The PDK used here is ASAP7 with modified .lib files: the timing, capacitance and power values were changed, while the .lef, .gds and wire RC files are unchanged. All results below are for the modified .lib, and differ from what the original PDK gives.

==> config.mk <==
export PLATFORM = asap7
export DESIGN_NAME = mem_arbiter
export DESIGN_NICKNAME = d
export VERILOG_FILES = /design/src/rtl/mem_arbiter.sv
export SDC_FILE = /design/constraint.sdc
export NUM_CORES = 1
export LEC_CHECK = 0
export BC_NLDM_LIB_FILES = /design/modified/asap7sc7p5t_AO_RVT_FF_nldm_211120.lib /design/modified/asap7sc7p5t_INVBUF_RVT_FF_nldm_220122.lib /design/modified/asap7sc7p5t_OA_RVT_FF_nldm_211120.lib /design/modified/asap7sc7p5t_SIMPLE_RVT_FF_nldm_211120.lib /design/modified/asap7sc7p5t_SEQ_RVT_FF_nldm_220123.lib
export BUFFER_PORTS_ARGS = -buffer_cell BUFx4_ASAP7_75t_R
export CAP_MARGIN = 15
export CORE_ASPECT_RATIO = 1.2
export CORE_UTILIZATION = 37
export CORNER = BC
export DETAILED_ROUTE_END_ITERATION = 10
export PLACE_DENSITY = 0.8
export SLEW_MARGIN = 25
export SYNTH_ARGS = -nofsm -noshare
export SYNTH_HDL_FRONTEND = slang
export SYNTH_SLANG_ARGS = --single-unit
export TNS_END_PERCENT = 50
==> constraint.sdc <==
# times in ps, capacitances in fF
create_clock -name clk -period 220 [get_ports clk]
set_input_delay 44 -clock clk [delete_from_list [all_inputs] [get_ports clk]]
set_output_delay 44 -clock clk [all_outputs]
set_load 2 [all_outputs]
==> src/rtl/mem_arbiter.sv <==
// mem_arbiter: shares the single-port 1024x16 program/data memory between the
// core (requester 0) and the host loader (requester 1).
// The core has fixed priority. A starvation counter lets the host win a conflict
// after STARVE_LIMIT blocked cycles. A burst lock gives the host up to LOCK_MAX
// back-to-back grants.
// Optional feature: define MEM_ARB_STATS_EN to add the conflict_cnt and
// starve_cnt statistics outputs.
module mem_arbiter #(
  parameter int ADDR_W       = 10,
  parameter int DATA_W       = 16,
  parameter int STARVE_LIMIT = 4,
  parameter int LOCK_MAX     = 8
) (
  input  logic              clk,
  input  logic              rst,
  input  logic              core_req,
  input  logic              core_we,
  input  logic [ADDR_W-1:0] core_addr,
  input  logic [DATA_W-1:0] core_wdata,
  output logic              core_gnt,
  output logic              core_rvalid,
  output logic [DATA_W-1:0] core_rdata,
  input  logic              host_req,
  input  logic              host_we,
  input  logic              host_lock,
  input  logic [ADDR_W-1:0] host_addr,
  input  logic [DATA_W-1:0] host_wdata,
  output logic              host_gnt,
  output logic              host_rvalid,
  output logic [DATA_W-1:0] host_rdata,
  output logic [ADDR_W-1:0] mem_addr,
  output logic [DATA_W-1:0] mem_wdata,
  output logic              mem_we,
  input  logic [DATA_W-1:0] mem_rdata
`ifdef MEM_ARB_STATS_EN
  ,
  output logic [15:0]       conflict_cnt,
  output logic [15:0]       starve_cnt
`endif
);

  localparam int WAIT_W = $clog2(STARVE_LIMIT + 1);
  localparam int LOCK_W = $clog2(LOCK_MAX + 1);
  localparam logic [WAIT_W-1:0] WAIT_SAT  = WAIT_W'(STARVE_LIMIT);
  localparam logic [LOCK_W-1:0] LOCK_LAST = LOCK_W'(LOCK_MAX - 1);

  typedef enum logic {
    ARB,
    LOCKED
  } state_t;

  state_t            state;
  logic [WAIT_W-1:0] wait_cnt;
  logic [LOCK_W-1:0] lock_cnt;
  logic              core_rd_q;
  logic              host_rd_q;
  logic              lock_hold;
  logic              starve_hit;
  logic              core_win;
  logic              host_win;

  // Winner selection. A host that keeps host_lock high stays shielded while it holds the
  // burst; a request without host_lock falls back to normal arbitration.
  // Nothing is granted while rst is high, so a read issued under reset never returns data.
  always_comb begin
    lock_hold  = (state == LOCKED) && !(host_req && !host_lock);
    starve_hit = core_req && host_req && (wait_cnt == WAIT_SAT);
    core_win   = 1'b0;
    host_win   = 1'b0;
    if (!rst) begin
      if (lock_hold) begin
        host_win = host_req;
      end else if (host_req && (!core_req || starve_hit)) begin
        host_win = 1'b1;
      end else begin
        core_win = core_req;
      end
    end
  end

  // Steer the granted requester's access onto the memory port; the port idles at zero.
  always_comb begin
    mem_addr  = '0;
    mem_wdata = '0;
    mem_we    = 1'b0;
    if (core_win) begin
      mem_addr  = core_addr;
      mem_wdata = core_wdata;
      mem_we    = core_we;
    end else if (host_win) begin
      mem_addr  = host_addr;
      mem_wdata = host_wdata;
      mem_we    = host_we;
    end
  end

  assign core_gnt    = core_win;
  assign host_gnt    = host_win;
  assign core_rvalid = core_rd_q && !rst;
  assign host_rvalid = host_rd_q && !rst;
  assign core_rdata  = core_rvalid ? mem_rdata : '0;
  assign host_rdata  = host_rvalid ? mem_rdata : '0;

  // Arbitration FSM: tracks the burst lock, the host starvation count and read-return flags.
  always_ff @(posedge clk) begin
    if (rst) begin
      state     <= ARB;
      wait_cnt  <= '0;
      lock_cnt  <= '0;
      core_rd_q <= 1'b0;
      host_rd_q <= 1'b0;
    end else begin
      core_rd_q <= core_win && !core_we;
      host_rd_q <= host_win && !host_we;

      if (host_win || !host_req) begin
        wait_cnt <= '0;
      end else if (wait_cnt != WAIT_SAT) begin
        wait_cnt <= wait_cnt + WAIT_W'(1);
      end

      case (state)
        ARB: begin
          if (host_win && host_lock && (LOCK_MAX > 1)) begin
            state    <= LOCKED;
            lock_cnt <= LOCK_W'(1);
          end
        end
        LOCKED: begin
          if (lock_hold && host_req) begin
            if (lock_cnt == LOCK_LAST) begin
              state    <= ARB;
              lock_cnt <= '0;
            end else begin
              lock_cnt <= lock_cnt + LOCK_W'(1);
            end
          end else begin
            state    <= ARB;
            lock_cnt <= '0;
          end
        end
        default: begin
          state    <= ARB;
          lock_cnt <= '0;
        end
      endcase
    end
  end

`ifdef MEM_ARB_STATS_EN
  logic starve_override;
  assign starve_override = host_win && starve_hit && !lock_hold;

  // Saturating statistics: cycles with both requesters active, and host wins forced by starvation.
  always_ff @(posedge clk) begin
    if (rst) begin
      conflict_cnt <= '0;
      starve_cnt   <= '0;
    end else begin
      if (core_req && host_req && (conflict_cnt != 16'hFFFF)) begin
        conflict_cnt <= conflict_cnt + 16'd1;
      end
      if (starve_override && (starve_cnt != 16'hFFFF)) begin
        starve_cnt <= starve_cnt + 16'd1;
      end
    end
  end
`endif

endmodule

==> asap7_excerpts/config.mk <==
# Some lines of asap7/config.mk
# The design's config.mk overrides what is set with ?=.
export DONT_USE_CELLS          = *x1p*_ASAP7* *xp*_ASAP7*
export DONT_USE_CELLS          += SDF* ICG*
export IO_PLACER_H             ?= M4
export IO_PLACER_V             ?= M5
export MIN_ROUTING_LAYER       ?= M2
export MIN_CLK_ROUTING_LAYER   ?= M4
export MAX_ROUTING_LAYER       ?= M7
==> asap7_excerpts/tech.lef <==
# Some lines of asap7/lef/asap7_tech_1x_201209.lef
LAYER M1
  TYPE ROUTING ;
  DIRECTION VERTICAL ;
  PITCH 0.036 ;
  WIDTH 0.018 ;
END M1
LAYER M2
  TYPE ROUTING ;
  DIRECTION HORIZONTAL ;
  WIDTH 0.018 ;
  PITCH 0.045 0.036 ;
END M2
LAYER M3
  TYPE ROUTING ;
  DIRECTION VERTICAL ;
  PITCH 0.036 ;
  WIDTH 0.018 ;
END M3
LAYER M4
  TYPE ROUTING ;
  DIRECTION HORIZONTAL ;
  PITCH 0.048 ;
  WIDTH 0.024 ;
END M4
LAYER M5
  TYPE ROUTING ;
  DIRECTION VERTICAL ;
  PITCH 0.048 ;
  WIDTH 0.024 ;
END M5
LAYER M6
  TYPE ROUTING ;
  DIRECTION HORIZONTAL ;
  PITCH 0.064 ;
  WIDTH 0.032 ;
END M6
LAYER M7
  TYPE ROUTING ;
  DIRECTION VERTICAL ;
  PITCH 0.064 ;
  WIDTH 0.032 ;
  TYPE ROUTING ;
  DIRECTION VERTICAL ;
END M7
# Some lines of asap7/lef/asap7sc7p5t_28_R_1x_220121a.lef
SITE asap7sc7p5t
  CLASS CORE ;
  SIZE 0.054 BY 0.270 ;
END asap7sc7p5t
==> asap7_excerpts/setRC.tcl <==
# Some lines of asap7/setRC.tcl
# Resistance in kohm and capacitance in fF, per um of wire. Final timing uses extracted values instead.
set_layer_rc -layer M2 -resistance 4.62311E-02 -capacitance 1.84542E-01
set_layer_rc -layer M3 -resistance 3.63251E-02 -capacitance 1.53955E-01
set_layer_rc -layer M4 -resistance 2.03083E-02 -capacitance 1.89434E-01
set_layer_rc -layer M5 -resistance 1.93005E-02 -capacitance 1.71593E-01
set_layer_rc -layer M6 -resistance 1.18619E-02 -capacitance 1.76146E-01
set_layer_rc -layer M7 -resistance 1.25311E-02 -capacitance 1.47030E-01
set_wire_rc -signal -resistance 3.23151E-02 -capacitance 1.73323E-01
set_wire_rc -clock -resistance 5.13971E-02 -capacitance 1.44549E-01
==> asap7_excerpts/modified/cells.lib <==
/* modified .lib (not the original values) */
/* An excerpt, not the whole library; the values are the modified ones that the flow read. Cells:
   for some kinds of gate, the type with the most instances after synthesis of run 1. It also covers
   part of the worst setup path after synthesis of run 1. Delay tables are given for some arcs of
   that path, cut to the rows and columns near its slews and loads. Of an arc's conditions, only
   those that set its delay on the path are kept. The other tables are samples, cut to their first
   index points. Units and nominal conditions, the same in each file, are given once. Other cells,
   attributes and tables are omitted. */
/* /design/modified/asap7sc7p5t_AO_RVT_FF_nldm_211120.lib (modified) */
library (asap7sc7p5t_AO_RVT_FF_nldm_211120) {
  delay_model : table_lookup;
  capacitive_load_unit (1,ff);
  leakage_power_unit : "1pW";
  time_unit : "1ps";
  voltage_unit : "1V";
  input_threshold_pct_fall : 50;
  input_threshold_pct_rise : 50;
  nom_voltage : 0.77;
  output_threshold_pct_fall : 50;
  output_threshold_pct_rise : 50;
  slew_lower_threshold_pct_fall : 10;
  slew_lower_threshold_pct_rise : 10;
  slew_upper_threshold_pct_fall : 90;
  slew_upper_threshold_pct_rise : 90;
  lu_table_template (delay_template_7x7_x1) {
    variable_1 : input_net_transition;
    variable_2 : total_output_net_capacitance;
  }
  power_lut_template (power_template_7x7_x1) {
    variable_1 : input_transition_time;
    variable_2 : total_output_net_capacitance;
  }
  cell (AO22x2_ASAP7_75t_R) {
    area : 0.1458;
    leakage_power () {
      value : 152.881;
    }
    pin (Y) {
      direction : output;
      function : "(A1 * A2) + (B1 * B2)";
      max_capacitance : 92.16;
      timing () {
        related_pin : "A2";
        timing_sense : positive_unate;
        timing_type : combinational;
        when : "(A1 * !B1 * B2)";
        cell_fall (delay_template_7x7_x1) {
          index_1 ("10, 20");
          index_2 ("1.44, 2.88");
          values ( \
            "20.3721, 22.9544", \
            "22.7015, 25.2746" \
          );
        }
      }
      internal_power () {
        related_pin : "B2";
        when : "(!A1 * !A2 * B1)";
        rise_power (power_template_7x7_x1) {
          index_1 ("5, 10");
          index_2 ("1.44, 2.88, 5.76");
          values ( \
            "0.27276, 0.284516, 0.298188", \
            "0.264131, 0.275198, 0.289144" \
          );
        }
      }
    }
    pin (A1) {
      direction : input;
      capacitance : 0.486798;
    }
    pin (A2) {
      direction : input;
      capacitance : 0.529077;
    }
    pin (B1) {
      direction : input;
      capacitance : 0.517974;
    }
    pin (B2) {
      direction : input;
      capacitance : 0.551451;
    }
  }
  cell (AOI211x1_ASAP7_75t_R) {
    area : 0.17496;
    pin (Y) {
      direction : output;
      function : "(!A1 * !B * !C) + (!A2 * !B * !C)";
      max_capacitance : 46.08;
      timing () {
        related_pin : "A1";
        timing_sense : negative_unate;
        timing_type : combinational;
        cell_fall (delay_template_7x7_x1) {
          index_1 ("5, 10, 20");
          index_2 ("0.72, 1.44");
          values ( \
            "11.5157, 14.6204", \
            "12.4571, 15.5973", \
            "14.3293, 17.607" \
          );
        }
      }
    }
    pin (A1) {
      direction : input;
      capacitance : 0.778404;
    }
    pin (A2) {
      direction : input;
      capacitance : 0.84745;
    }
    pin (B) {
      direction : input;
      capacitance : 0.828812;
    }
    pin (C) {
      direction : input;
      capacitance : 0.900728;
    }
  }
}
/* /design/modified/asap7sc7p5t_INVBUF_RVT_FF_nldm_220122.lib (modified) */
library (asap7sc7p5t_INVBUF_RVT_FF_nldm_211120) {
  lu_table_template (delay_template_7x7_x1) {
    variable_1 : input_net_transition;
    variable_2 : total_output_net_capacitance;
  }
  cell (BUFx2_ASAP7_75t_R) {
    area : 0.0729;
    leakage_power () {
      value : 100.025;
    }
    pin (Y) {
      direction : output;
      function : "A";
      max_capacitance : 92.16;
    }
    pin (A) {
      direction : input;
      capacitance : 0.55396;
    }
  }
  cell (BUFx3_ASAP7_75t_R) {
    area : 0.08748;
    pin (Y) {
      direction : output;
      function : "A";
      max_capacitance : 92.16;
      timing () {
        related_pin : "A";
        timing_sense : positive_unate;
        timing_type : combinational;
        cell_fall (delay_template_7x7_x1) {
          index_1 ("5, 10, 20, 40");
          index_2 ("1.44, 2.88, 5.76");
          values ( \
            "10.349, 11.7178, 14.0268", \
            "11.7208, 13.0907, 15.3938", \
            "14.3425, 15.7091, 18.0166", \
            "18.2384, 19.7145, 22.1243" \
          );
        }
      }
    }
    pin (A) {
      direction : input;
      capacitance : 0.665772;
    }
  }
  cell (INVx1_ASAP7_75t_R) {
    area : 0.04374;
    leakage_power () {
      value : 28.7023;
    }
    pin (Y) {
      direction : output;
      function : "!A";
      max_capacitance : 46.08;
      timing () {
        related_pin : "A";
        timing_sense : negative_unate;
        timing_type : combinational;
        cell_rise (delay_template_7x7_x1) {
          index_1 ("10, 20, 40");
          index_2 ("0.72, 1.44, 2.88");
          values ( \
            "5.35659, 7.10565, 10.1964", \
            "7.03594, 9.35923, 13.0202", \
            "9.38191, 12.4628, 17.367" \
          );
        }
      }
    }
    pin (A) {
      direction : input;
      capacitance : 0.786273;
    }
  }
}
/* /design/modified/asap7sc7p5t_OA_RVT_FF_nldm_211120.lib (modified) */
library (asap7sc7p5t_OA_RVT_FF_nldm_211120) {
  lu_table_template (delay_template_7x7_x1) {
    variable_1 : input_net_transition;
    variable_2 : total_output_net_capacitance;
  }
  cell (OA21x2_ASAP7_75t_R) {
    area : 0.10206;
    leakage_power () {
      value : 107.738;
    }
    pin (Y) {
      direction : output;
      function : "(A1 * B) + (A2 * B)";
      max_capacitance : 92.16;
    }
    pin (A1) {
      direction : input;
      capacitance : 0.618357;
    }
    pin (A2) {
      direction : input;
      capacitance : 0.64849;
    }
    pin (B) {
      direction : input;
      capacitance : 0.636321;
    }
  }
  cell (OA31x2_ASAP7_75t_R) {
    area : 0.2187;
    pin (Y) {
      direction : output;
      function : "(A1 * B1) + (A2 * B1) + (A3 * B1)";
      max_capacitance : 92.16;
      timing () {
        related_pin : "A1";
        timing_sense : positive_unate;
        timing_type : combinational;
        cell_rise (delay_template_7x7_x1) {
          index_1 ("5, 10, 20, 40");
          index_2 ("2.88, 5.76");
          values ( \
            "28.3719, 33.9293", \
            "29.9598, 35.5078", \
            "33.4652, 38.9895", \
            "39.9607, 45.2697" \
          );
        }
      }
    }
    pin (A1) {
      direction : input;
      capacitance : 0.976859;
    }
    pin (A2) {
      direction : input;
      capacitance : 0.981166;
    }
    pin (A3) {
      direction : input;
      capacitance : 1.15869;
    }
    pin (B1) {
      direction : input;
      capacitance : 0.556164;
    }
  }
}
/* /design/modified/asap7sc7p5t_SIMPLE_RVT_FF_nldm_211120.lib (modified) */
library (asap7sc7p5t_SIMPLE_RVT_FF_nldm_250407) {
  lu_table_template (delay_template_7x7) {
    variable_1 : input_net_transition;
    variable_2 : total_output_net_capacitance;
  }
  power_lut_template (power_template_7x7) {
    variable_1 : input_transition_time;
    variable_2 : total_output_net_capacitance;
  }
  cell (AND2x2_ASAP7_75t_R) {
    area : 0.08748;
    cell_leakage_power : 76.7672;
    leakage_power () {
      value : 76.7672;
    }
    pin (Y) {
      direction : output;
      function : "(A * B)";
      max_capacitance : 92.16;
      timing () {
        related_pin : "A";
        timing_sense : positive_unate;
        timing_type : combinational;
        cell_rise (delay_template_7x7) {
          index_1 ("5, 10");
          index_2 ("1.44, 2.88, 5.76");
          values ( \
            "17.0054, 19.9172, 24.9401", \
            "18.1404, 21.0495, 26.0658" \
          );
        }
      }
      internal_power () {
        related_pin : "B";
        rise_power (power_template_7x7) {
          index_1 ("5, 10");
          index_2 ("1.44, 2.88");
          values ( \
            "1.10875, 1.14578", \
            "1.09198, 1.12435" \
          );
        }
      }
    }
    pin (A) {
      direction : input;
      capacitance : 0.458077;
    }
    pin (B) {
      direction : input;
      capacitance : 0.467379;
    }
  }
  cell (NAND2x1_ASAP7_75t_R) {
    area : 0.08748;
    cell_leakage_power : 75.2135;
    leakage_power () {
      value : 75.2135;
    }
    pin (Y) {
      direction : output;
      function : "(!A) + (!B)";
      max_capacitance : 46.08;
      timing () {
        related_pin : "A";
        timing_sense : negative_unate;
        timing_type : combinational;
        cell_rise (delay_template_7x7) {
          index_1 ("5, 10, 20");
          index_2 ("0.72, 1.44");
          values ( \
            "7.28964, 9.17177", \
            "8.83034, 10.7237", \
            "11.5566, 13.8094" \
          );
        }
      }
    }
    pin (A) {
      direction : input;
      capacitance : 0.949502;
    }
    pin (B) {
      direction : input;
      capacitance : 0.950884;
    }
  }
  cell (NOR2x1_ASAP7_75t_R) {
    area : 0.08748;
    cell_leakage_power : 40.3682;
    leakage_power () {
      value : 40.3682;
    }
    pin (Y) {
      direction : output;
      function : "(!A * !B)";
      max_capacitance : 46.08;
      timing () {
        related_pin : "A";
        timing_sense : negative_unate;
        timing_type : combinational;
        cell_rise (delay_template_7x7) {
          index_1 ("5, 10, 20");
          index_2 ("0.72, 1.44");
          values ( \
            "8.92376, 11.4083", \
            "10.5267, 13.0905", \
            "12.5917, 15.6485" \
          );
        }
      }
    }
    pin (A) {
      direction : input;
      capacitance : 0.936918;
    }
    pin (B) {
      direction : input;
      capacitance : 0.949603;
    }
  }
  cell (OR3x1_ASAP7_75t_R) {
    area : 0.08748;
    cell_leakage_power : 91.7364;
    leakage_power () {
      value : 91.7364;
    }
    pin (Y) {
      direction : output;
      function : "(A) + (B) + (C)";
      max_capacitance : 46.08;
      timing () {
        related_pin : "A";
        timing_sense : positive_unate;
        timing_type : combinational;
        cell_rise (delay_template_7x7) {
          index_1 ("5, 10, 20");
          index_2 ("0.72, 1.44, 2.88");
          values ( \
            "13.8799, 16.7719, 22.1925", \
            "15.8352, 18.7308, 24.1618", \
            "18.5059, 21.4433, 26.9486" \
          );
        }
      }
    }
    pin (A) {
      direction : input;
      capacitance : 0.496808;
    }
    pin (B) {
      direction : input;
      capacitance : 0.466022;
    }
    pin (C) {
      direction : input;
      capacitance : 0.491164;
    }
  }
  cell (XNOR2x2_ASAP7_75t_R) {
    area : 0.16038;
    cell_leakage_power : 185.238;
    leakage_power () {
      value : 185.238;
    }
    pin (Y) {
      direction : output;
      function : "(A * B) + (!A * !B)";
      max_capacitance : 92.16;
      timing () {
        related_pin : "A";
        timing_sense : non_unate;
        timing_type : combinational;
        cell_rise (delay_template_7x7) {
          index_1 ("5, 10, 20");
          index_2 ("1.44, 2.88");
          values ( \
            "24.2603, 26.9132", \
            "25.6121, 28.2713", \
            "27.9781, 30.6339" \
          );
        }
      }
    }
    pin (A) {
      direction : input;
      capacitance : 0.887437;
    }
    pin (B) {
      direction : input;
      capacitance : 0.831759;
    }
  }
}
/* /design/modified/asap7sc7p5t_SEQ_RVT_FF_nldm_220123.lib (modified) */
library (asap7sc7p5t_SEQ_RVT_FF_nldm_220123) {
  lu_table_template (delay_template_7x7) {
    variable_1 : input_net_transition;
    variable_2 : total_output_net_capacitance;
  }
  power_lut_template (passive_power_template_7x1) {
    variable_1 : input_transition_time;
  }
  cell (DFFHQNx1_ASAP7_75t_R) {
    area : 0.2916;
    leakage_power () {
      value : 180.838;
    }
    pin (QN) {
      direction : output;
      function : "IQN";
      max_capacitance : 46.08;
      timing () {
        related_pin : "CLK";
        timing_sense : non_unate;
        timing_type : rising_edge;
        cell_fall (delay_template_7x7) {
          index_1 ("5, 10");
          index_2 ("2.88, 5.76");
          values ( \
            "49.0473, 59.5021", \
            "50.8521, 61.3057" \
          );
        }
      }
    }
    pin (CLK) {
      direction : input;
      capacitance : 0.579431;
      internal_power () {
        when : "(!D * !QN)";
        fall_power (passive_power_template_7x1) {
          index_1 ("5, 10");
          values ( \
            "0.948919, 0.94126" \
          );
        }
      }
    }
    pin (D) {
      direction : input;
      capacitance : 0.689698;
    }
    ff (IQN,IQNN) {
      clocked_on : "CLK";
      next_state : "!D";
    }
  }
}
# results with the modified .lib
; ---- After elaboration in Yosys (flattened, before gate mapping)
; Index checks and enable logic that the tools add are counted.
[totals]
register_bits = 10
in_bits = 75
out_inout_bits = 63
word_cells = 55
[op_classes]
n_addsub = 2
n_eq_ne = 4
n_mux = 22
bitwise = 1
reduce_logical = 21
[op_table]
columns = cell, n
row1 = 2-to-1 mux 16 bit, 4
row2 = 2-to-1 mux 10 bit, 2
row3 = 2-to-1 mux 4 bit, 3
row4 = logical AND 1 bit, 11
row5 = 2-to-1 mux 1 bit, 11
row6 = one-hot mux 4 bit (2 select lines), 1
row7 = logical NOT 1 bit, 7
row8 = adder 4 x 1 -> 4 bit (second input constant), 1
row9 = == test 4 x 3 -> 1 bit (second input constant), 1
row10 = adder 3 x 1 -> 3 bit (second input constant), 1
row11 = == test 3 bit (second input constant), 1
row12 = inequality test 3 bit (second input constant), 1
row13 = logical OR 1 bit, 2
row14 = inequality test 2 bit (second input constant), 1
row15 = one-hot mux 1 bit (2 select lines), 1
row16 = OR reduction 2 bit, 1
row17 = inverter 1 bit, 1

; ---- Depth between registers and ports, before layout
; Gate-level depths: netlist of run 1.
[depth]
depth_word = 10
ltp_mapped = 7
depth_no_buf = 4

; ---- Worst setup path before layout of run 1
; No wires, ideal clock.
[synth_path]
kind = reg-to-output
startpoint = reg wait_cnt[1]
endpoint = out mem_addr[0]
t_arrival_ps = 164.3
required_time_ps = 176.0
setup_slack_ps = 11.7
stages_incl_launch_ff = 7
n_path_buf = 2
path_cell_list = DFFHQNx1 > INVx1 > OA31x2 > AOI211x1 > BUFx3 > BUFx3 > AO22x2
[synth_via]
elab_chain_cells = 9
word_cells_on_any_way = 12
cone_classes = 1 x eq/ne / 8 x mux / 3 x reduce/logical
[synth_lines]
columns = item, line
row1 = "start, declared", 53  ; logic [WAIT_W-1:0] wait_cnt;
row2 = "start signal, assigned", 119  ; wait_cnt <= wait_cnt + WAIT_W'(1);
row3 = == test 3 bit (*), 67  ; starve_hit = core_req && host_req && (wait_cnt == WAIT_SAT);
row4 = logical AND 1 bit (*), 67
row5 = logical OR 1 bit (*), 73  ; end else if (host_req && (!core_req || starve_hit)) begin
row6 = logical AND 1 bit (*), 73
row7 = 2-to-1 mux 1 bit, 73
row8 = 2-to-1 mux 1 bit, 71  ; if (lock_hold) begin
row9 = 2-to-1 mux 1 bit, 70  ; if (!rst) begin
row10 = 2-to-1 mux 10 bit, 90  ; end else if (host_win) begin
row11 = 2-to-1 mux 10 bit (*), 86  ; if (core_win) begin
row12 = "end, declared", 31  ; output logic [ADDR_W-1:0] mem_addr,
; Every way passes the cells marked *; elsewhere a longest branch is shown, timed or not.

; ---- Final worst setup path of run 1
[layout_path]
startpoint = reg wait_cnt[0]
endpoint = out mem_addr[6]
; Same word-level chain as after synthesis.

; ---- Cells and area after synthesis of run 1, for the excerpt's cell types
[synth_cells_by_type]
columns = cell, n, area_um2
row1 = AND2x2, 36, 3.149
row2 = AO22x2, 19, 2.770
row3 = DFFHQNx1, 10, 2.916
row4 = INVx1, 9, 0.394
row5 = NOR2x1, 5, 0.437
row6 = BUFx2, 5, 0.364
row7 = OA21x2, 4, 0.408
row8 = NAND2x1, 4, 0.350
row9 = OR3x1, 4, 0.350
row10 = BUFx3, 3, 0.262
row11 = OA31x2, 1, 0.219
row12 = AOI211x1, 1, 0.175
row13 = XNOR2x2, 1, 0.160
row14 = types not in the excerpt (16), 32, 3.980
row15 = all cells, 134, 15.936

; ---- Slew, load and delay along the worst setup path after synthesis of run 1
; No wires, ideal clock.
[synth_path_start]
kind = reg-to-output
launch_clk_at_ps = 0.0
[synth_arcs]
columns = cell, arc, edge_in_out, in_slew_ps, load_fF, cell_delay_ps
row1 = DFFHQNx1, CLK -> QN, rise -> fall, 0.0, 3.01, 47.7
row2 = INVx1, A -> Y, fall -> rise, 29.9, 2.07, 12.8
row3 = OA31x2, A1 -> Y, rise -> rise, 15.9, 3.75, 33.7
row4 = AOI211x1, A1 -> Y, rise -> fall, 19.7, 1.22, 16.5
row5 = BUFx3, A -> Y, fall -> fall, 22.6, 4.26, 17.3
row6 = BUFx3, A -> Y, fall -> fall, 9.2, 5.29, 14.8
row7 = AO22x2, A2 -> Y, fall -> fall, 10.2, 2.00, 21.4
[synth_capture]
t_arrival_ps = 164.3
required_time_ps = 176.0
setup_slack_ps = 11.7

# results with the modified .lib
==> results by group, run 1 <==
Min path
  – WHS Path Cells: 2
  – Min-Delay Endpoint: lock_cnt[0]
  – Tightest Hold Check Type: in -> reg
  – Hold Startpoint: rst

Placed design
  – Placed Cells: 323
  – Input/output buffers: 137
  – DP HPWL: 520 um
  – RD Place Congestion: 0.619

Worst setup path
  – Worst EP required: 176 ps
  – CP top delay family: compound AO/OA/AOI/OAI gates
  – Setup slack, reg-to-reg: 37 ps
  – Reg-to-reg startpoint: lock_cnt[1]
  – Max incr delay on CP: 45 ps
  – Worst r2r path cells: 4
  – Slowest cell on crit path: DFFHQNx1
  – Crit path kind: reg -> out
  – CP endpoint kind: primary output
  – Critical path cell sequence: INVx1 > BUFx3 > OA31x2 > AOI211x1 > BUFx6f > AO22x2 > BUFx6f
  – Startpoint types: register
  – Most Frequent Cell on Critical Path: BUFx6f
  – Crit-path max FO: 29
  – Reg-to-reg endpoint: lock_cnt[2]
  – WP buf/inv: 4
  – Critical Path AT: 190 ps

Finish
  – Layout cell share with drive strength beyond 1: 83.7%
  – Antenna diode count: 0
  – Core Util, Final: 81.0%
  – Post-Layout Cell Count: 334
  – Area grow syn2layout: 112%
  – Nets: 358

Clock tree
  – Number of H-tree levels: 1
  – Hold-fix buffers at CTS: 0
  – Worst-path clk slew: 14 ps
  – CTS root buf: BUFx2
  – CTS sink cnt: 10
  – Worst-skew pair later-pin latency: 25 ps
  – Clock Path Buffers: 2
  – CTS tree: done
  – Total CTS buffers: 3

GRT
  – First-pass GRT wire length: 946 um
  – Largest net degree at the start of global routing: 30
  – Vias in the first global route: 1879
  – Grt ovf: 0
  – All-Layer GR Usage: 10.2%

Logic synthesis
  – Syn nets: 209
  – Yosys warns: 1
  – Yosys reg bits: 10
  – Mapped cell area: 15.9 um^2
  – Syn Area/Cell: 0.119 um^2
  – Register area share after synthesis: 18.3%
  – Yosys cell types: 29
  – Cells after synthesis: 134

Die
  – Initial Utilization: 38.2%
  – Core area: 41.7 um^2
  – Die footprint: 73.4 um^2
  – Rows: 26
  – Die Y: 9.19 um
  – # IOs: 138
  – Die extent in x: 7.99 um

Power and ir drop
  – PD cells: 10600 nW/um^2
  – Leak: 0.0284 uW
  – Net switching power: 72.3 uW
  – Combinational power share: 54.4%
  – Switching Share: 20.3%
  – Seq pwr share: 25.9%
  – Int Pwr: 285 uW
  – Peak VDD IR: 2.39 mV
  – Overall power: 357 uW
  – Clock power share: 19.7%

STA
  – Final Max Slew Viols: 0
  – Setup violations, final: 27
  – Final period util: 106%
  – Skew final: 1.38 ps
  – Rel. slew slack: 85.9%
  – Maximum clock rate: 4.27 GHz
  – RSZ-0062 raised after global routing: true
  – Worst-margin pin slew: 45.0 ps
  – Hold_ws: 30.4 ps
  – Final WS setup: -14.2 ps
  – Final Hold Viols: 0
  – Setup TNS: -348 ps
  – Final min period: 234 ps

Status
  – Failing checks: setup timing
  – Run status: finished, violations left

Route
  – First drt pass iteration count: 2
  – Initial DRC count: 5
  – Post-route ant nets: 0
  – Drt wl/cell: 1.87 um
  – Routed vias/inst: 5.64
  – DRC viols: 0
  – Routed WL: 623 um
  – Vias: 1884

Job
  – Max-Cap Viols: 0
## Yosys cell counts
cell type	number	area share, %
AOI221x1	1	1.3
XNOR2x2	1	1.0
OR4x1	3	1.9
AOI21x1	1	0.73
BUFx2	5	2.3
AND2x2	36	20
OA211x2	2	1.5
AO21x1	2	1.1
OAI21x1	1	0.73
OR3x1	4	2.2
NOR3x1	1	1.0
BUFx3	3	1.6
XOR2x2	1	1.0
NOR2x2	1	0.91
AOI211x1	1	1.1
AND5x1	3	2.2
AO22x1	8	6.6
AO22x2	19	17
AO32x1	1	0.73
INVx1	9	2.5
DFFHQNx1	10	18
NAND2x1	4	2.2
BUFx6f	4	3.7
AND4x2	1	0.73
INVx2	1	0.37
OA21x2	4	2.6
OA31x2	1	1.4
NOR2x1	5	2.7
OR2x2	1	0.55
## worst max path at each step
stage,start,to,slack [ps],cells after the start
6_report,wait_cnt[0],mem_addr[6],-14,7
5_1_grt,wait_cnt[1],mem_we,-19,6
4_1_cts,wait_cnt[0],mem_wdata[8],-13,6
3_5_place_dp,wait_cnt[1],mem_wdata[14],5,6
3_3_place_gp,host_req,mem_wdata[6],6,7
2_1_floorplan,wait_cnt[1],mem_addr[0],12,6
## per-layer routing
layer | wire length, um | GRT usage (%)
M2 | 180 | 16.8
M3 | 259 | 18.0
M4 | 121 | 9.53
M5 | 61 | 6.42
M6 | 0 | 0
M7 | 0 | 0
## power by group through the flow
stage | clock network, uW | logic, uW | registers [uW]
6_report | 70.4 | 194 | 92.4
2_1_floorplan | 0 | 59.9 | 95.3
5_1_grt | 73.8 | 199 | 92.3
3_3_place_gp | 0 | 170 | 95.3
4_1_cts | 71.5 | 179 | 92.4
3_5_place_dp | 0 | 170 | 95.3
## through the flow
step                setup WS (ps)  cell area, um^2
floorplan                    11.7             15.9
global placement             5.89             31.4
detailed placement           4.85             31.4
CTS                         -12.9             32.5
global route                -19.1             33.8
finish                      -14.2             33.8
## final cells by class
cell class                 count  area (um^2)
sequential                    10         2.92
tap                           52         1.52
fill                         209         7.90
inverter                      10        0.452
timing repair buffer         156         17.1
clock buffer                   4        0.335
multi-input combinational    102         11.5
## cell families (layout without fill, tap and decap cells)
| group | count (synthesis) | in the layout | synth area share, % |
|---|---|---|---|
| AO/OA/AOI/OAI | 41 | 41 | 35.0 |
| XOR/XNOR | 2 | 2 | 2.01 |
| buffers and inverters | 22 | 170 | 10.4 |
| flip-flops | 10 | 10 | 18.3 |
| AND/OR/NAND/NOR | 59 | 59 | 34.2 |
## registers in the layout (all words and copies together), names as in the netlist
signal / count
wait_cnt: 3
lock_cnt: 4
host_rd_q: 1
state: 1
core_rd_q: 1
## timing repair
action,4_1_cts,5_1_grt
endpoints found under the hold margin,0,0
gates resized for setup,26,43
setup buffers,2,2
cloned,1,2
endpoints found under the setup margin,29,28
pin swaps,2,25
## cells in the final DEF (no fill, tap or decap), types with 2 or more instances in the layout
| master | instances |
|---|---|
| OA21x2 | 4 |
| AND5x1 | 3 |
| OA211x2 | 2 |
| OR4x1 | 3 |
| BUFx4f | 3 |
| AO22x2 | 27 |
| BUFx4 | 109 |
| BUFx3 | 14 |
| BUFx2 | 3 |
| AO21x1 | 2 |
| BUFx6f | 31 |
| NOR2x1 | 5 |
| INVx1 | 9 |
| DFFHQNx1 | 10 |
| NAND2x1 | 4 |
| AND2x2 | 36 |
| OR3x1 | 4 |
## worst register-to-register path: cells and delay by family (launching register included)
kind               cells  stage delay [ps]
and+or+nand+nor        2               65
DFF                    1               60
AOI/OAI and AO/OA      2               49
Power figures use the tool's default switching activity.
==> inputs of run 2 (changes only) <==
--- a/config.mk
+++ b/config.mk
@@ -6,7 +6,7 @@
 export NUM_CORES = 1
 export LEC_CHECK = 0
 export BC_NLDM_LIB_FILES = /design/modified/asap7sc7p5t_AO_RVT_FF_nldm_211120.lib /design/modified/asap7sc7p5t_INVBUF_RVT_FF_nldm_220122.lib /design/modified/asap7sc7p5t_OA_RVT_FF_nldm_211120.lib /design/modified/asap7sc7p5t_SIMPLE_RVT_FF_nldm_211120.lib /design/modified/asap7sc7p5t_SEQ_RVT_FF_nldm_220123.lib
-export BUFFER_PORTS_ARGS = -buffer_cell BUFx4_ASAP7_75t_R
+export BUFFER_PORTS_ARGS = -buffer_cell BUFx2_ASAP7_75t_R
 export CAP_MARGIN = 15
 export CORE_ASPECT_RATIO = 1.2
 export CORE_UTILIZATION = 37
# results with the modified .lib
==> results by group, run 2 (synthesis gave the netlist of run 1 again) <==
Die
  – Die Y: 9.19 um (unchanged)
  – Rows: 26 (unchanged)
  – Die extent in x: 7.99 um (unchanged)
  – Core area: 41.7 um^2 (unchanged)
  – # IOs: 138 (unchanged)
  – Die footprint: 73.4 um^2 (unchanged)
  – Initial Utilization: 38.2% (unchanged)

Power and ir drop
  – Seq pwr share: 33.6% (was 25.9%)
  – Leak: 0.0201 uW (was 0.0284 uW)
  – PD cells: 9870 nW/um^2 (was 10600 nW/um^2)
  – Switching Share: 23.6% (was 20.3%)
  – Clock power share: 18.7% (was 19.7%)
  – Int Pwr: 211 uW (was 285 uW)
  – Peak VDD IR: 2.39 mV (about the same)
  – Combinational power share: 47.7% (was 54.4%)
  – Net switching power: 64.9 uW (was 72.3 uW)

STA
  – Skew final: 1.91 ps (was 1.38 ps)
  – Final WS setup: -9.40 ps (was -14.2 ps)
  – Worst-margin pin slew: 44.9 ps (was 45.0 ps)
  – Final Hold Viols: 0 (unchanged)
  – Final Max Slew Viols: 0 (unchanged)
  – Setup violations, final: 27 (unchanged)
  – Final period util: 104% (was 106%)
  – Hold_ws: 31.3 ps (was 30.4 ps)
  – Rel. slew slack: 86.0% (was 85.9%)
  – RSZ-0062 raised after global routing: true (unchanged)
  – Maximum clock rate: 4.36 GHz (was 4.27 GHz)
  – Final min period: 229 ps (was 234 ps)

Finish
  – Sequential Area: 2.92 um^2 (unchanged)
  – Nets: 352 (was 358)
  – Largest reg by FF count: lock_cnt (unchanged)
  – Post-Layout Cell Count: 327 (was 334)
  – Highest-count cells in the layout ignoring fill and taps: BUFx2, AND2x2, BUFx3, AO22x2, DFFHQNx1 (was BUFx4, AND2x2, BUFx6f, AO22x2, BUFx3)
  – Area taken by multi-input logic gates: 11.4 um^2 (was 11.5 um^2)
  – Area grow syn2layout: 75.2% (was 112%)
  – Antenna diode count: 0 (unchanged)
  – Max FFs per register: 4 (unchanged)
  – Most common library cell in the layout ignoring fill and taps: BUFx2 (was BUFx4)
  – Biggest regs: lock_cnt x4, wait_cnt x3 (unchanged)
  – # fillers: 254 (was 209)
  – Layout cell share with drive strength beyond 1: 80.4% (was 83.7%)
  – Core Util, Final: 67.0% (was 81.0%)

Clock tree
  – Clock Path Buffers: 2 (unchanged)
  – Number of H-tree levels: 1 (unchanged)
  – Worst-skew pair later-pin latency: 25 ps (about the same)
  – Post-CTS setup repair buffer count: 0 (was 2)
  – Total CTS buffers: 3 (unchanged)
  – Worst-path clk slew: 13 ps (was 14 ps)
  – CTS root buf: BUFx2 (unchanged)
  – CTS sink cnt: 10 (unchanged)
  – CTS tree: done (unchanged)

Job
  – Max-Cap Viols: 0 (unchanged)

Route
  – Routed vias/inst: 5.62 (was 5.64)
  – Drt wl/cell: 1.65 um (was 1.87 um)
  – DRC viols: 0 (unchanged)
  – Initial DRC count: 45 (was 5)
  – Vias: 1837 (was 1884)
  – Routed WL: 539 um (was 623 um)
  – First drt pass iteration count: 4 (was 2)
  – Post-route ant nets: 0 (unchanged)

GRT
  – First-pass GRT wire length: 863 um (was 946 um)
  – Vias in the first global route: 1879 (unchanged)
  – Largest net degree at the start of global routing: 30 (unchanged)
  – Grt ovf: 0 (unchanged)
  – All-Layer GR Usage: 9.02% (was 10.2%)

Status
  – Run status: finished, violations left (unchanged)
  – Failing checks: setup timing (unchanged)

Worst setup path
  – Critical path cell sequence: INVx1 > OA31x2 > AOI211x1 > BUFx6f > AO22x1 > BUFx2 (was INVx1 > BUFx3 > OA31x2 > AOI211x1 > BUFx6f > AO22x2 > BUFx6f)
  – Crit path kind: reg -> out (unchanged)
  – CP endpoint kind: primary output (unchanged)
  – Worst EP required: 176 ps (about the same)
  – Startpoint types: register (unchanged)
  – Critical Path AT: 185 ps (was 190 ps)
  – Crit-path max FO: 29 (unchanged)
  – Slowest cell on crit path: DFFHQNx1 (unchanged)
  – Max incr delay on CP: 46 ps (was 45 ps)

Placed design
  – Pre-CTS worst setup slack: 11.3 ps (was 4.85 ps)
  – Placed Cells: 324 (was 323)
  – Input/output buffers: 137 (unchanged)
  – DP HPWL: 483 um (was 520 um)
  – RD Place Congestion: 0.599 (was 0.619)

Min path
  – Tightest Hold Check Type: in -> reg (unchanged)
## run 2: final timing paths
kind | startpoint | endpoint | cells after the start | slack (ps)
worst max-delay path | wait_cnt[1] | mem_wdata[15] | 6 | -9
worst min-delay path | rst | lock_cnt[0] | 2 | 31
worst max register to register | lock_cnt[1] | lock_cnt[2] | 4 | 37
worst min register to register | lock_cnt[3] | lock_cnt[3] | 1 | 47
## run 2: layout make-up
type,count,area share [%]
Sequential cell,10,10.4
Tap cell,52,5.43
Clock buffer,3,0.783
Inverter,10,1.62
Multi-Input combinational cell,102,40.7
Timing Repair Buffer,150,41.0
## run 2: power by group through the flow
stage          logic (uW)  clock network [uW]  registers, uW
2_1_floorplan        59.9                   0           95.3
3_3_place_gp          127                   0           95.2
3_5_place_dp          128                   0           95.3
4_1_cts               129                51.7           92.5
5_1_grt               136                53.9           92.5
6_report              131                51.6           92.5
## run 2: through the flow
stage                     power [uW]  setup TNS [ps]  instance area, um^2
after global placement           222               0                 27.5
after detailed placement         223               0                 27.5
after floorplan                  155               0                 15.9
after CTS                        273            -203                 27.8
after global routing             282            -389                 27.9
final                            276            -225                 27.9
## run 2: repair_timing
item                                    CTS  global route
pin swaps                                 1             2
cloned                                    0             0
resized for setup                         4            11
endpoints found under the setup margin   27            27
hold buffers                              0             0
## run 2: worst max-delay path, delay by kind of cell, from the launching register on
| kind | cells | cell delay [ps] |
|---|---|---|
| compound gates | 3 | 66 |
| buf+inv | 3 | 45 |
| flops | 1 | 46 |
## run 2: routing by layer
metal / GRT usage [%] / vias up / wire, um
M7: 0 / - / 0
M3: 16.4 / 185 / 223
M4: 7.04 / 52 / 93
M6: 0 / 0 / 0
M5: 5.44 / 0 / 49
M1: - / 760 / -
M2: 15.8 / 840 / 173
==> inputs of run 3 (changes only) <==
--- a/config.mk
+++ b/config.mk
@@ -11,6 +11,7 @@
 export CORE_ASPECT_RATIO = 1.2
 export CORE_UTILIZATION = 37
 export CORNER = BC
+export CTS_BUF_LIST = BUFx8_ASAP7_75t_R
 export DETAILED_ROUTE_END_ITERATION = 10
 export PLACE_DENSITY = 0.8
 export SLEW_MARGIN = 25
# results with the modified .lib
==> results by group, run 3 (synthesis gave the netlist of run 1 again) <==
Status
  – Run status: finished, violations left (unchanged)
  – Failing checks: setup timing (unchanged)

STA
  – Skew final: 0.809 ps (was 1.91 ps)
  – RSZ-0062 raised after global routing: true (unchanged)
  – Final Max Slew Viols: 0 (unchanged)
  – Final WS setup: -9.44 ps (was -9.40 ps)
  – Rel. slew slack: 86.0% (about the same)
  – Final Hold Viols: 0 (unchanged)
  – Maximum clock rate: 4.36 GHz (about the same)
  – Final period util: 104% (about the same)
  – Setup violations, final: 27 (unchanged)
  – Final min period: 229 ps (about the same)
  – Worst-margin pin slew: 44.9 ps (about the same)
  – Hold_ws: 30.6 ps (was 31.3 ps)

Clock tree
  – Total CTS buffers: 3 (unchanged)
  – Hold-fix buffers at CTS: 0 (unchanged)
  – Worst-path clk slew: 7 ps (was 13 ps)
  – CTS sink cnt: 10 (unchanged)
  – CTS tree: done (unchanged)
  – Number of H-tree levels: 1 (unchanged)
  – Worst-skew pair later-pin latency: 27 ps (was 25 ps)
  – Clock Path Buffers: 2 (unchanged)
  – Post-CTS setup repair buffer count: 0 (unchanged)
  – CTS root buf: BUFx8 (was BUFx2)

Die
  – # IOs: 138 (unchanged)
  – Die Y: 9.19 um (unchanged)
  – Rows: 26 (unchanged)
  – Initial Utilization: 38.2% (unchanged)
  – Die extent in x: 7.99 um (unchanged)
  – Core area: 41.7 um^2 (unchanged)
  – Die footprint: 73.4 um^2 (unchanged)

Placed design
  – RD Place Congestion: 0.599 (unchanged)
  – Input/output buffers: 137 (unchanged)
  – Pre-CTS worst setup slack: 11.3 ps (unchanged)
  – DP HPWL: 483 um (unchanged)
  – Placed Cells: 324 (unchanged)

Finish
  – Biggest regs: lock_cnt x4, wait_cnt x3 (unchanged)
  – Nets: 352 (unchanged)
  – Layout cell share with drive strength beyond 1: 80.4% (unchanged)
  – Max FFs per register: 4 (unchanged)
  – Largest reg by FF count: lock_cnt (unchanged)
  – Post-Layout Cell Count: 327 (unchanged)
  – Most common library cell in the layout ignoring fill and taps: BUFx2 (unchanged)
  – Area grow syn2layout: 77.1% (was 75.2%)
  – Antenna diode count: 0 (unchanged)
  – Highest-count cells in the layout ignoring fill and taps: BUFx2, AND2x2, BUFx3, AO22x2, DFFHQNx1 (unchanged)
  – Core Util, Final: 67.7% (was 67.0%)

Worst setup path
  – Crit path kind: reg -> out (unchanged)
  – Crit-path max FO: 11 (was 29)
  – Worst EP required: 176 ps (about the same)
  – CP endpoint kind: primary output (unchanged)
  – Startpoint types: register (unchanged)
  – Critical Path AT: 185 ps (about the same)

Min path
  – Tightest Hold Check Type: in -> reg (unchanged)

GRT
  – First-pass GRT wire length: 868 um (was 863 um)
  – Largest net degree at the start of global routing: 30 (unchanged)
  – Vias in the first global route: 1872 (was 1879)
  – Grt ovf: 0 (unchanged)
  – All-Layer GR Usage: 9.18% (was 9.02%)

Route
  – Post-route ant nets: 0 (unchanged)
  – Routed WL: 542 um (was 539 um)
  – Vias: 1830 (was 1837)
  – Routed vias/inst: 5.60 (was 5.62)
  – Drt wl/cell: 1.66 um (was 1.65 um)
  – First drt pass iteration count: 4 (unchanged)
  – Initial DRC count: 53 (was 45)
  – DRC viols: 0 (unchanged)

Power and ir drop
  – Leak: 0.0205 uW (was 0.0201 uW)
  – Peak VDD IR: 5.49 mV (was 2.39 mV)
  – PD cells: 12200 nW/um^2 (was 9870 nW/um^2)
  – Overall power: 343 uW (was 276 uW)

Job
  – Max-Cap Viols: 0 (unchanged)
## run 3: final timing paths
check	startpoint	endpoint	slack, ps	cells after the start
worst max-delay path	wait_cnt[1]	mem_wdata[15]	-9	6
worst max register to register	lock_cnt[1]	lock_cnt[2]	37	4
worst min register to register	lock_cnt[3]	lock_cnt[3]	47	1
worst min-delay path	rst	lock_cnt[0]	31	2
## run 3: power by group
part	switching, uW	total [uW]	internal (uW)
sequential	0.904	93.5	92.6
combinational	40.3	131	91.1
clock	25.2	118	93.1
total	66.4	343	277
## run 3: layer usage
metal  GRT usage, %  up-vias  wire (um)  share of wire [%]
M1                -      760          -                  -
M2             15.9      837        172                 32
M3             16.4      181        222                 41
M4             7.04       52         93                 17
M5             6.31        0         53                9.8
M6                0        0          0                  0
M7                0        -          0                  0
## run 3: cell type report
class                           instances  area [um^2]
Clock buffer                            3        0.525
Fill cell                             248         13.5
Inverter                               10        0.452
Multi-Input combinational cell        102         11.4
Sequential cell                        10         2.92
Tap cell                               52         1.52
Timing Repair Buffer                  150         11.5
## run 3: repair_timing
| action | in CTS | in global routing |
|---|---|---|
| pin swaps | 1 | 2 |
| setup endpoints to repair | 27 | 27 |
| resized for setup | 4 | 11 |
## run 3: metrics by stage
stage,TNS (ps),area [um^2]
after floorplan,0,15.9
after global placement,0,27.5
after detailed placement,0,27.5
after CTS,-223,28.1
after global routing,-391,28.2
final,-232,28.2
## run 3: worst max-delay path, stage by stage, from the launching register on
cell	delay, ps
DFFHQNx1	46
INVx1	11
OR4x1	33
AND4x2	18
BUFx3	15
AO22x1	21
BUFx2	13
